`src/rtl/wb_initiator_pkg.sv`:
```
// wb_initiator_pkg
//   Shared types and helpers for the Wishbone classic initiator.
//   - size_t  : request access size encoding (3 is not a legal size)
//   - state_t : initiator FSM states
//   - is_misaligned() : size/address legality check done at acceptance
package wb_initiator_pkg;

  typedef enum logic [1:0] {
    SIZE_BYTE = 2'd0,
    SIZE_HALF = 2'd1,
    SIZE_WORD = 2'd2
  } size_t;

  typedef enum logic [1:0] {
    IDLE = 2'd0,
    BUS  = 2'd1,
    DONE = 2'd2
  } state_t;

  // Size code 3 has no legal interpretation, so it is reported as misaligned.
  function automatic logic is_misaligned(input logic [1:0] addr_lo,
                                         input logic [1:0] size);
    logic mis;
    case (size)
      SIZE_BYTE: mis = 1'b0;
      SIZE_HALF: mis = addr_lo[0];
      SIZE_WORD: mis = (addr_lo != 2'b00);
      default:   mis = 1'b1;
    endcase
    return mis;
  endfunction

endpackage

```
`src/rtl/wb_lane_align.sv`:
```
// wb_lane_align
//   Combinational byte-lane steering for the Wishbone initiator.
//   Write side: lane select and replicated write data.
//   Read side : shift the addressed lanes down to bit 0, then zero/sign extend.
// Ports
//   addr_lo_i   in  2   byte offset within the word
//   size_i      in  2   access size (size_t encoding)
//   unsigned_i  in  1   1 = zero-extend read data, 0 = sign-extend
//   wdata_i     in  32  LSB-justified write data
//   dat_i       in  32  raw Wishbone read data
//   sel_o       out 4   byte lane select
//   dat_o       out 32  write data replicated across lanes
//   rdata_o     out 32  aligned, extended read data
module wb_lane_align
  import wb_initiator_pkg::*;
(
  input  logic [1:0]  addr_lo_i,
  input  logic [1:0]  size_i,
  input  logic        unsigned_i,
  input  logic [31:0] wdata_i,
  input  logic [31:0] dat_i,
  output logic [3:0]  sel_o,
  output logic [31:0] dat_o,
  output logic [31:0] rdata_o
);

  logic [31:0] shifted;

  assign shifted = dat_i >> {addr_lo_i, 3'b000};

  always_comb begin
    sel_o   = 4'b0000;
    dat_o   = 32'h0;
    rdata_o = 32'h0;
    case (size_i)
      SIZE_BYTE: begin
        sel_o   = 4'b0001 << addr_lo_i;
        dat_o   = {4{wdata_i[7:0]}};
        rdata_o = {{24{~unsigned_i & shifted[7]}}, shifted[7:0]};
      end
      SIZE_HALF: begin
        sel_o   = 4'b0011 << addr_lo_i;
        dat_o   = {2{wdata_i[15:0]}};
        rdata_o = {{16{~unsigned_i & shifted[15]}}, shifted[15:0]};
      end
      SIZE_WORD: begin
        sel_o   = 4'b1111;
        dat_o   = wdata_i;
        rdata_o = shifted;
      end
      default: begin
        sel_o   = 4'b0000;
        dat_o   = 32'h0;
        rdata_o = 32'h0;
      end
    endcase
  end

endmodule

```
`src/rtl/wb_initiator.sv`:
```
// wb_initiator
//   Wishbone classic initiator: converts a single-outstanding request/response
//   port from the load/store unit into Wishbone cycles on the peripheral fabric.
//   Optional build macro WB_TIMEOUT_EN adds a bus timeout of TIMEOUT_CYCLES.
//
//   state | meaning
//   IDLE  | ready for a request
//   BUS   | cyc/stb asserted, waiting for ack (or timeout)
//   DONE  | one-cycle response pulse
//
// Ports
//   clk, rst_n          clock, synchronous active-low reset
//   req_*_i / req_ready_o   request handshake and fields
//   resp_valid_o/rdata_o/err_o  response (one-cycle pulse)
//   cyc_o stb_o we_o adr_o dat_o sel_o / dat_i ack_i   Wishbone initiator side
module wb_initiator
  import wb_initiator_pkg::*;
#(
  parameter int unsigned TIMEOUT_CYCLES = 255
) (
  input  logic        clk,
  input  logic        rst_n,
  input  logic        req_valid_i,
  output logic        req_ready_o,
  input  logic        req_we_i,
  input  logic [31:0] req_addr_i,
  input  logic [31:0] req_wdata_i,
  input  logic [1:0]  req_size_i,
  input  logic        req_unsigned_i,
  output logic        resp_valid_o,
  output logic [31:0] resp_rdata_o,
  output logic        resp_err_o,
  output logic        cyc_o,
  output logic        stb_o,
  output logic        we_o,
  output logic [31:0] adr_o,
  output logic [31:0] dat_o,
  output logic [3:0]  sel_o,
  input  logic [31:0] dat_i,
  input  logic        ack_i
);

  state_t      state_q, state_d;
  logic [31:0] addr_q, addr_d;
  logic [31:0] wdata_q, wdata_d;
  logic [31:0] rdata_q, rdata_d;
  logic [1:0]  size_q, size_d;
  logic        uns_q, uns_d;
  logic        we_q, we_d;
  logic        err_q, err_d;

  logic [3:0]  lane_sel;
  logic [31:0] lane_dat;
  logic [31:0] lane_rdata;
  logic        timeout;
  logic        in_bus;

  assign in_bus = (state_q == BUS);

  wb_lane_align u_lane_align (
    .addr_lo_i  (addr_q[1:0]),
    .size_i     (size_q),
    .unsigned_i (uns_q),
    .wdata_i    (wdata_q),
    .dat_i      (dat_i),
    .sel_o      (lane_sel),
    .dat_o      (lane_dat),
    .rdata_o    (lane_rdata)
  );

`ifdef WB_TIMEOUT_EN
  localparam int CNT_W = ($clog2(TIMEOUT_CYCLES + 1) > 8) ? $clog2(TIMEOUT_CYCLES + 1) : 8;

  logic [CNT_W-1:0] cnt_q, cnt_d;

  // Counter sits at zero outside BUS, which is the same as clearing on entry.
  always_comb begin
    cnt_d = cnt_q;
    if (!in_bus) begin
      cnt_d = '0;
    end else if (!ack_i) begin
      cnt_d = cnt_q + 1'b1;
    end
  end

  // An ack on the terminal cycle takes priority over the timeout.
  assign timeout = in_bus && !ack_i && (cnt_q == CNT_W'(TIMEOUT_CYCLES - 1));

  always_ff @(posedge clk) begin
    if (!rst_n) begin
      cnt_q <= '0;
    end else begin
      cnt_q <= cnt_d;
    end
  end
`else
  logic unused_timeout_cycles;
  assign unused_timeout_cycles = ^TIMEOUT_CYCLES;
  assign timeout = 1'b0;
`endif

  always_comb begin
    state_d = state_q;
    addr_d  = addr_q;
    wdata_d = wdata_q;
    size_d  = size_q;
    uns_d   = uns_q;
    we_d    = we_q;
    rdata_d = rdata_q;
    err_d   = err_q;
    case (state_q)
      IDLE: begin
        if (req_valid_i) begin
          addr_d  = req_addr_i;
          wdata_d = req_wdata_i;
          size_d  = req_size_i;
          uns_d   = req_unsigned_i;
          we_d    = req_we_i;
          rdata_d = 32'h0;
          err_d   = is_misaligned(req_addr_i[1:0], req_size_i);
          state_d = err_d ? DONE : BUS;
        end
      end
      BUS: begin
        if (ack_i) begin
          rdata_d = we_q ? 32'h0 : lane_rdata;
          err_d   = 1'b0;
          state_d = DONE;
        end else if (timeout) begin
          rdata_d = 32'h0;
          err_d   = 1'b1;
          state_d = DONE;
        end
      end
      DONE: begin
        state_d = IDLE;
      end
      default: begin
        state_d = IDLE;
      end
    endcase
  end

  always_ff @(posedge clk) begin
    if (!rst_n) begin
      state_q <= IDLE;
      addr_q  <= 32'h0;
      wdata_q <= 32'h0;
      size_q  <= 2'b00;
      uns_q   <= 1'b0;
      we_q    <= 1'b0;
      rdata_q <= 32'h0;
      err_q   <= 1'b0;
    end else begin
      state_q <= state_d;
      addr_q  <= addr_d;
      wdata_q <= wdata_d;
      size_q  <= size_d;
      uns_q   <= uns_d;
      we_q    <= we_d;
      rdata_q <= rdata_d;
      err_q   <= err_d;
    end
  end

  assign req_ready_o  = (state_q == IDLE);
  assign resp_valid_o = (state_q == DONE);
  assign resp_err_o   = (state_q == DONE) && err_q;
  assign resp_rdata_o = rdata_q;

  assign cyc_o = in_bus;
  assign stb_o = in_bus;
  assign we_o  = in_bus && we_q;
  assign adr_o = {addr_q[31:2], 2'b00};
  assign dat_o = lane_dat;
  assign sel_o = in_bus ? lane_sel : 4'b0000;

endmodule

```
`config.mk`:
```
export PLATFORM = asap7
export DESIGN_NAME = wb_initiator
export DESIGN_NICKNAME = d
export VERILOG_FILES = /design/src/rtl/wb_initiator_pkg.sv /design/src/rtl/wb_lane_align.sv /design/src/rtl/wb_initiator.sv
export SDC_FILE = /design/constraint.sdc
export NUM_CORES = 1
export LEC_CHECK = 0
export BUFFER_PORTS_ARGS = -buffer_cell BUFx2_ASAP7_75t_R
export CORE_ASPECT_RATIO = 0.7
export CORE_MARGIN = 1.5
export CORE_UTILIZATION = 50
export CORNER = BC
export DETAILED_ROUTE_END_ITERATION = 7
export PLACE_DENSITY_LB_ADDON = 0.25
export SLEW_MARGIN = 10
export SYNTH_ARGS = -nofsm -noshare
export SYNTH_HDL_FRONTEND = slang
export SYNTH_SLANG_ARGS = --single-unit
```
`constraint.sdc`:
```
# times in ps, capacitances in fF
create_clock -name clk -period 400 [get_ports clk]
set_clock_uncertainty 20 [all_clocks]
set_input_delay 40 -clock clk [delete_from_list [all_inputs] [get_ports clk]]
set_output_delay 40 -clock clk [all_outputs]
set_load 2 [all_outputs]
```
==> results_dict.tcl, run 1 <==
set metrics [dict create \
    cts_inserted_buffers 9 \
    die_w_um 18.14 \
    die_area_sq_um 246.7 \
    synth_warnings 1 \
    internal_power_mw 0.7830 \
    ys_ff_latch 103 \
    grt_max_degree 105 \
    cts.reportedPaths.clkPinSlew_ps 22 \
    crit_arrival_ps 318 \
    ios 210 \
    cts_max_path_buffers 2 \
    rsz0062_at_grt "no" \
    cts_htree_levels 3 \
    avgSynthCellArea_sq_um 0.1194 \
    setup_viol 0 \
    synth.cell_area_sq_um 80.26 \
    dpl_cell_area_sq_um 91.07 \
    seq_power_share 0.400 \
    io_buffers 207 \
    cp-start-kind "register" \
    route.vias.total 7570 \
    rows 38 \
    max_cap_violations 0 \
    synthCells 672 \
    synth_common_cells "AO21x1, DFFHQNx1, OA211x2" \
    max_freq_ghz 2.649 \
    grt_pass1_vias 6883 \
    ys_seq_area_frac 0.3742 \
    power_density_mw_per_mm2 10620 \
    root_buffer "BUFx4" \
    maxSlewViolCount 0 \
    cp_max_fo 16 \
    clock_latency_ps 51 \
    hold_viol 0 \
    ys.flop_type "DFFHQNx1" \
    post-route-cell-area_sq_um 103.7 \
    viasPerCell 7.414 \
    wl_um 2355 \
    p_leak_nw 64.80 \
    grt_pass1_wl_um 3518 \
    coreArea_sq_um 155.1 \
    drtPass1Iterations 4 \
    tightestPinTransition_ps 241.2 \
    synthDistinctLibCells 31 \
    synth_most_common_cell "AO21x1" \
    end_kind "output port" \
    cts_setup_buffers 0 \
    period_minus_slack_ps 377.5 \
    synth.area.top_cells "DFFHQNx1, OA211x2, AO21x1" \
    cp.required_ps 340 \
    clock-sinks 103 \
    grt_overflow 0 \
    hp-class "in2reg" \
    yosysTopAreaCell "DFFHQNx1" \
    total_power_mw 1.102 \
    p_clk_frac 0.288 \
    drive_above_1_share 0.5651 \
    drc 0 \
    start_util 0.5174 \
    hpwl_um 1590 \
    grt.total_usage 0.1113 \
    die_h_um 13.60 \
    final_antenna_net_count 0 \
    wl_per_cell_um 2.307 \
    outcome "finished clean" \
    tritoncts "built" \
    synthArstFlopShare 0 \
    gp_congestion 0.5743 \
    cts_resized 0 \
    fin_nets 1044 \
    drt_iter0_drc 232 \
    max_slew_margin 0.2463 \
    synth_top_area_share 0.3742 \
    p_switching_mw 0.3188 \
    switching_share 0.2893 \
    min_period_over_period 0.9437 \
    setup_tns_ps 0 \
    syn2layout_area_growth_pct 29.21 \
    power_frac_comb 0.312 \
    peakVddDrop_mv 4.858 \
    path_class "reg2out" \
    n_antenna_cell 0 \
]
-- flip-flops by register name (all words and copies together) (netlist names) --
signal	cells
err_q	1
wdata_q	32
addr_q	32
we_q	1
size_q	2
uns_q	1
resp_rdata_o	32
state_q	2
-- layout by cell type, fill, tap and decap left out, types with 2 or more instances in the layout --
master    Yosys  layout
BUFx24        0       3
OAI22x1       8       8
AND3x1       15      15
BUFx3         6       6
BUFx4         0       9
BUFx2        85     344
OR2x2         8       8
TIELOx1       1       2
INVx2         2       2
AND2x2       39      39
NAND2x1      28      27
AO21x1      126     126
OA21x2        9       9
OA211x2     101     101
AO32x1       25      25
INVx1        87      87
AOI21x1       2       2
AND4x1        3       3
OR3x1         2       2
DFFHQNx1    103     103
NOR2x1        9       9
-- area by class of cell --
type                       instances  area [sq um]
timing repair buffer             350         25.68
multi-input combinational        385         39.05
sequential                       103         30.03
clock buffer                      15         2.654
clock inverter                     1       0.07290
fill                             805         51.42
tie                                2       0.08748
inverter                          89         3.922
tap                               76         2.216
-- layer usage --
layer | track usage | routed length (um) | share of wire
M3 | 0.2184 | 1093 | 0.46
M5 | 0.03473 | 128 | 0.054
M6 | 0 | 0 | 0
M7 | 0 | 0 | 0
M2 | 0.2356 | 796 | 0.34
M4 | 0.05606 | 336 | 0.14
-- power by group through the flow --
stage / logic (mW) / clock network (mW) / registers [mW]
2_1_floorplan: 0.255 / 0 / 0.452
3_3_place_gp: 0.306 / 0 / 0.455
3_5_place_dp: 0.309 / 0 / 0.456
4_1_cts: 0.338 / 0.316 / 0.441
5_1_grt: 0.356 / 0.327 / 0.442
6_report: 0.344 / 0.317 / 0.441
-- worst paths after layout --
| kind | depth (start not counted) | end | slack [ps] | from |
|---|---|---|---|---|
| min | 3 | size_q[1]$_SDFFE_PN0P_ | 4 | req_size_i[1] |
| min reg2reg | 2 | resp_rdata_o[10]$_SDFFE_PN0P_ | 26 | resp_rdata_o[10]$_SDFFE_PN0P_ |
| max | 5 | sel_o[2] | 23 | size_q[1]$_SDFFE_PN0P_ |
| max reg2reg | 5 | resp_rdata_o[13]$_SDFFE_PN0P_ | 121 | size_q[1]$_SDFFE_PN0P_ |
-- critical path, cell delays in order, from the launching register on --
cell      delay, ps
DFFHQNx1         77
INVx1            64
NAND2x1          67
OA211x2          31
NOR2x1            7
BUFx2            17
-- logic make-up (layout without fill, tap and decap cells) --
family | Yosys count | in the layout | share of synthesized area
other cells | 1 | 2 | 0.0005450
simple gates | 108 | 108 | 0.1233
flops | 103 | 103 | 0.3742
buf+inv | 183 | 455 | 0.1395
xor+xnor | 1 | 1 | 0.001998
compound gates | 276 | 276 | 0.3604
-- through the flow --
step	setup WS, ps	std cells	hold slack [ps]	util
after floorplan	175.0	673	30.66	-
after global placement	88.69	869	25.86	0.5870
final	22.50	1021	4.036	0.6685
after CTS	26.56	1018	0.3918	0.6671
after global routing	12.93	1021	0.6919	0.6685
after detailed placement	84.03	869	25.97	0.5870
-- what timing repair did --
| action | 4_1_cts | 5_1_grt |
|---|---|---|
| setup endpoints to repair | 0 | 0 |
| endpoints found under the hold margin | 70 | 3 |
| hold buffers | 133 | 3 |
No activity file was read; power rests on OpenSTA's default activity.
==> run 2: changes to the inputs <==
--- a/config.mk
+++ b/config.mk
@@ -8,7 +8,7 @@
 export BUFFER_PORTS_ARGS = -buffer_cell BUFx2_ASAP7_75t_R
 export CORE_ASPECT_RATIO = 0.7
 export CORE_MARGIN = 1.5
-export CORE_UTILIZATION = 50
+export CORE_UTILIZATION = 35
 export CORNER = BC
 export DETAILED_ROUTE_END_ITERATION = 7
 export PLACE_DENSITY_LB_ADDON = 0.25
==> run 2 against run 1 <==
Net effect: register-to-register slack got worse by 7 ps; die area increased by 34%; sequential cell count is the same; maximum frequency fell by 0.83%; setup slack worse by 3.2 ps; largest cell class unchanged.
==> results_dict.tcl, run 2 (synthesis results as in run 1) <==
set metrics [dict create \
    outcome "finished clean" \
    cts_inserted_buffers 9 \
    mostFrequentLayoutCell "BUFx2" \
    post-route-cell-area_sq_um 103.6 \
    min_period_over_period 0.9516 \
    route.vias.total 7403 \
    hpwl_um 1681 \
    seq_power_share 0.430 \
    max_freq_ghz 2.627 \
    cts_max_path_buffers 2 \
    power_frac_comb 0.333 \
    instances_no_fill 1039 \
    crit_arrival_ps 321 \
    grt_overflow 0 \
    final_cell_mix "BUFx2, AO21x1, DFFHQNx1" \
    grt_max_degree 92 \
    grt_pass1_wl_um 3598 \
    power_density_mw_per_mm2 9924 \
    max_slew_margin 0.2202 \
    hold_viol 0 \
    drt_iter0_drc 278 \
    setup_viol 0 \
    timing.critical_path.buf_inv 2 \
    max_cap_violations 0 \
    end_kind "output port" \
    pre_cts_ws_ps 83.09 \
    drc 0 \
    cp-start-kind "register" \
    grt.total_usage 0.08488 \
    wl_per_cell_um 2.304 \
    n_antenna_cell 0 \
    clock-sinks 103 \
    setup_tns_ps 0 \
    clock_latency_ps 52 \
    drtPass1Iterations 4 \
    root_buffer "BUFx4" \
    tritoncts "built" \
    internal_power_mw 0.6898 \
    fin_nets 1046 \
    p_leak_nw 63.93 \
    syn2layout_area_growth_pct 29.14 \
    dpl_cell_area_sq_um 91.65 \
    switching_share 0.3293 \
    hp-class "in2reg" \
    die_w_um 21.10 \
    cts_htree_levels 3 \
    cpMaxStageDelayCell "DFFHQNx1" \
    p_switching_mw 0.3387 \
    path_cells "INVx1, NAND2x1, OA211x2, NOR2x1, BUFx2" \
    worst_slack_ps 19.35 \
    gp_congestion 0.5690 \
    cp.required_ps 340 \
    path_class "reg2out" \
    grt_pass1_vias 6551 \
    period_minus_slack_ps 380.7 \
    rsz0062_at_grt "no" \
    peakVddDrop_mv 3.366 \
    nFillCells 1194 \
    p_clk_frac 0.238 \
    start_util 0.3583 \
    viasPerCell 7.125 \
    maxSlewViolCount 0 \
    slowest_delay_ps 78 \
    coreArea_sq_um 224.0 \
    place_inst 887 \
    io_buffers 207 \
    path_delay_family "buffers and inverters" \
    cp_max_fo 16 \
    ios 210 \
    die_h_um 15.67 \
    die_area_sq_um 330.6 \
    drive_above_1_share 0.5660 \
    rows 46 \
    tightestPinTransition_ps 249.5 \
    final_antenna_net_count 0 \
    cts.reportedPaths.clkPinSlew_ps 24 \
    wl_um 2394 \
]
## run 2: changes by cell type in the layout (fill, tap and decap cells not counted), sizes merged
cell,delta
BUF,-3
CKINVDC,+1
INV,+4
## run 2: what timing repair did
item	4_1_cts	5_1_grt
hold buffers	135	1
setup buffers	0	0
hold endpoints to repair	70	1
gates resized for setup	0	0
## run 2: area by class of cell
type | instances | area, sq um | share of cell area
clock buffer | 10 | 1.152 | 0.01111
timing repair buffer | 352 | 25.79 | 0.2488
multi-input combinational | 385 | 39.05 | 0.3767
inverter | 89 | 3.922 | 0.03784
clock inverter | 6 | 0.9331 | 0.009003
sequential | 103 | 30.03 | 0.2898
tie | 2 | 0.08748 | 0.0008440
tap | 92 | 2.683 | 0.02588
## run 2: power by group through the flow
stage	clock network (mW)	registers, mW	logic, mW
after floorplan	0	0.452	0.255
after global placement	0	0.457	0.310
after detailed placement	0	0.457	0.310
after CTS	0.248	0.442	0.340
after global routing	0.257	0.444	0.357
final	0.244	0.442	0.342
## run 2: worst min-delay path: stages
cell     delay [ps]
BUFx2            11
BUFx2            15
OA211x2          22
## run 2: routing by layer
| metal | routed length, um | share of wire | up-vias | GRT usage |
|---|---|---|---|---|
| M6 | 0 | 0 | 0 | 0 |
| M1 | - | - | 2841 | - |
| M4 | 349 | 0.15 | 113 | 0.04745 |
| M5 | 113 | 0.047 | 0 | 0.02332 |
| M7 | 0 | 0 | - | 0 |
| M2 | 982 | 0.41 | 3866 | 0.2035 |
| M3 | 948 | 0.40 | 583 | 0.1430 |
## run 2: worst paths after layout
| kind | from | depth (start not counted) | slack [ps] | to |
|---|---|---|---|---|
| worst min register to register | resp_rdata_o[10]$_SDFFE_PN0P_ | 2 | 27 | resp_rdata_o[10]$_SDFFE_PN0P_ |
| worst max-delay path | size_q[1]$_SDFFE_PN0P_ | 5 | 19 | sel_o[2] |
| worst min-delay path | req_size_i[1] | 3 | 4 | size_q[1]$_SDFFE_PN0P_ |
| worst max register to register | addr_q[1]$_SDFFE_PN0P_ | 6 | 114 | resp_rdata_o[19]$_SDFFE_PN0P_ |
## run 2: stage by stage
step,utilization,hold slack (ps),power [mW]
final,0.4627,3.802,1.029
after global routing,0.4627,0.5759,1.059
after CTS,0.4624,0.8281,1.030
after detailed placement,0.4091,26.16,0.7668
after global placement,0.4091,26.21,0.7673
after floorplan,-,30.66,0.7069
==> run 3: changes to the inputs <==
==> constraint.sdc (replaced) <==
# times in ps, capacitances in fF
create_clock -name clk -period 400 [get_ports clk]
set_clock_uncertainty 20 [all_clocks]
set_input_delay 60 -clock clk [delete_from_list [all_inputs] [get_ports clk]]
set_output_delay 60 -clock clk [all_outputs]
set_load 2 [all_outputs]
==> run 3 against run 2 <==
Net effect: critical path depth grew 1; cell count decreased by 13%; sequential share of layout area is 3.0 points higher; die area is the same; register-to-register slack worse by 7 ps; design area down 9.3%; first-iteration DRC count shrank 23%; combinational power decreased by 9.1%; clock power fell by 7%; hold slack improved by 0.34 ps; critical path type unchanged.
==> results_dict.tcl, run 3 (synthesis results as in run 1) <==
set metrics [dict create \
    clock-sinks 103 \
    die_h_um 15.67 \
    drt_iter0_drc 214 \
    end_kind "output port" \
    coreArea_sq_um 224.0 \
    pre_cts_ws_ps 96.67 \
    outcome "finished clean" \
    die_area_sq_um 330.6 \
    wl_per_cell_um 2.518 \
    hp-start "req_wdata_i[10]" \
    place_inst 889 \
    period_minus_slack_ps 363.9 \
    reg2reg_to "resp_rdata_o[19]$_SDFFE_PN0P_" \
    setup_tns_ps 0 \
    cts_max_path_buffers 2 \
    tritoncts "built" \
    n_antenna_cell 0 \
    slowest_delay_ps 64 \
    grt.total_usage 0.08138 \
    min_period_over_period 0.9096 \
    r2r_start "addr_q[1]$_SDFFE_PN0P_" \
    root_buffer "BUFx4" \
    route.vias.total 6684 \
    fin_nets 912 \
    dpl_cell_area_sq_um 91.94 \
    grt_overflow 0 \
    crit_arrival_ps 284 \
    peakVddDrop_mv 2.556 \
    tightestPinTransition_ps 164.1 \
    start_util 0.3583 \
    die_w_um 21.10 \
    instances_no_fill 905 \
    io_buffers 207 \
    power_density_mw_per_mm2 10420 \
    ios 210 \
    drive_above_1_share 0.4945 \
    cts.reportedPaths.clkPinSlew_ps 28 \
    cts_resized 0 \
    drtPass1Iterations 4 \
    path_class "reg2out" \
    timing.critical_path.buf_inv 3 \
    grt_max_degree 63 \
    grt_pass1_wl_um 3412 \
    max_slew_margin 0.4873 \
    whs_ps 4.146 \
    hp-class "in2reg" \
    path_depth 6 \
    clock_latency_ps 53 \
    hold_path_depth 2 \
    wl_um 2279 \
    p_leak_nw 58.12 \
    grt_pass1_vias 5996 \
    max_cap_violations 0 \
    maxSlewViolCount 0 \
    total_power_mw 0.9796 \
    hold_buffers 0 \
    setup_viol 0 \
    post-route-cell-area_sq_um 93.97 \
    path_delay_family "buffers and inverters" \
    worst_slack_ps 36.14 \
    cts_inserted_buffers 9 \
    max_freq_ghz 2.748 \
    post-route-util 0.4195 \
    cp-start-kind "register" \
    drc 0 \
    nFillCells 1189 \
    final_antenna_net_count 0 \
    cts_setup_buffers 0 \
    reg2reg_depth 6 \
    rrSetupSlack_ps 107 \
    cts_htree_levels 3 \
    min_to "wdata_q[10]$_SDFFE_PN0P_" \
    syn2layout_area_growth_pct 17.08 \
    path_cells "BUFx3, INVx1, NAND2x1, OA211x2, NOR2x1, BUFx2" \
    final_cell_mix "BUFx2, AO21x1, DFFHQNx1" \
    cp.required_ps 320 \
    gp_congestion 0.5597 \
    mostFrequentLayoutCell "BUFx2" \
    rsz0062_at_grt "no" \
    hpwl_um 1678 \
    viasPerCell 7.386 \
    rows 46 \
    hold_viol 0 \
    cp_max_fo 16 \
    cpMaxStageDelayCell "NAND2x1" \
]
==> run 3: cell types whose count changed in the layout (fill, tap and decap cells not counted), sizes merged <==
cell | previous run | this run
BUF | 362 | 227
CKINVDC | 1 | 2
==> run 3: final cells by class <==
| class | instances | area, sq um | area share |
|---|---|---|---|
| Multi-Input combinational cell | 385 | 39.05 | 0.4155 |
| Sequential cell | 103 | 30.03 | 0.3196 |
| Timing Repair Buffer | 218 | 16.17 | 0.1721 |
| Inverter | 89 | 3.922 | 0.04174 |
| Tap cell | 92 | 2.683 | 0.02855 |
| Clock inverter | 7 | 1.108 | 0.01179 |
| Clock buffer | 9 | 0.9185 | 0.009775 |
| Tie cell | 2 | 0.08748 | 0.0009310 |
==> run 3: worst register-to-register path, delay by kind of cell, from the launching register on <==
family	cells	stage delay (ps)
buffers and inverters	2	101
AOI/OAI and AO/OA	3	99
DFF	1	37
and+or+nand+nor	1	27
==> run 3: layer usage <==
layer	global-route usage	wire length, um	vias to the layer above
M7	0	0	-
M6	0	0	0
M5	0.03069	134	2
M4	0.06319	382	119
M3	0.1228	836	509
M2	0.1884	926	3481
M1	-	-	2573
==> run 3: report_power, final <==
group | internal [mW] | switching [mW] | total (mW)
Clock | 0.0710 | 0.156 | 0.227
Combinational | 0.157 | 0.153 | 0.311
Sequential | 0.423 | 0.0184 | 0.441
==> run 3: how the worst max path moves through the flow <==
stage	start	end	slack (ps)
5_1_grt	size_q[1]$_SDFFE_PN0P_	sel_o[2]	24
6_report	size_q[1]$_SDFFE_PN0P_	sel_o[2]	36
4_1_cts	size_q[1]$_SDFFE_PN0P_	sel_o[2]	35
2_1_floorplan	addr_q[0]$_SDFFE_PN0P_	sel_o[2]	155
3_5_place_dp	size_q[1]$_SDFFE_PN0P_	sel_o[2]	97
3_3_place_gp	size_q[1]$_SDFFE_PN0P_	sel_o[2]	96
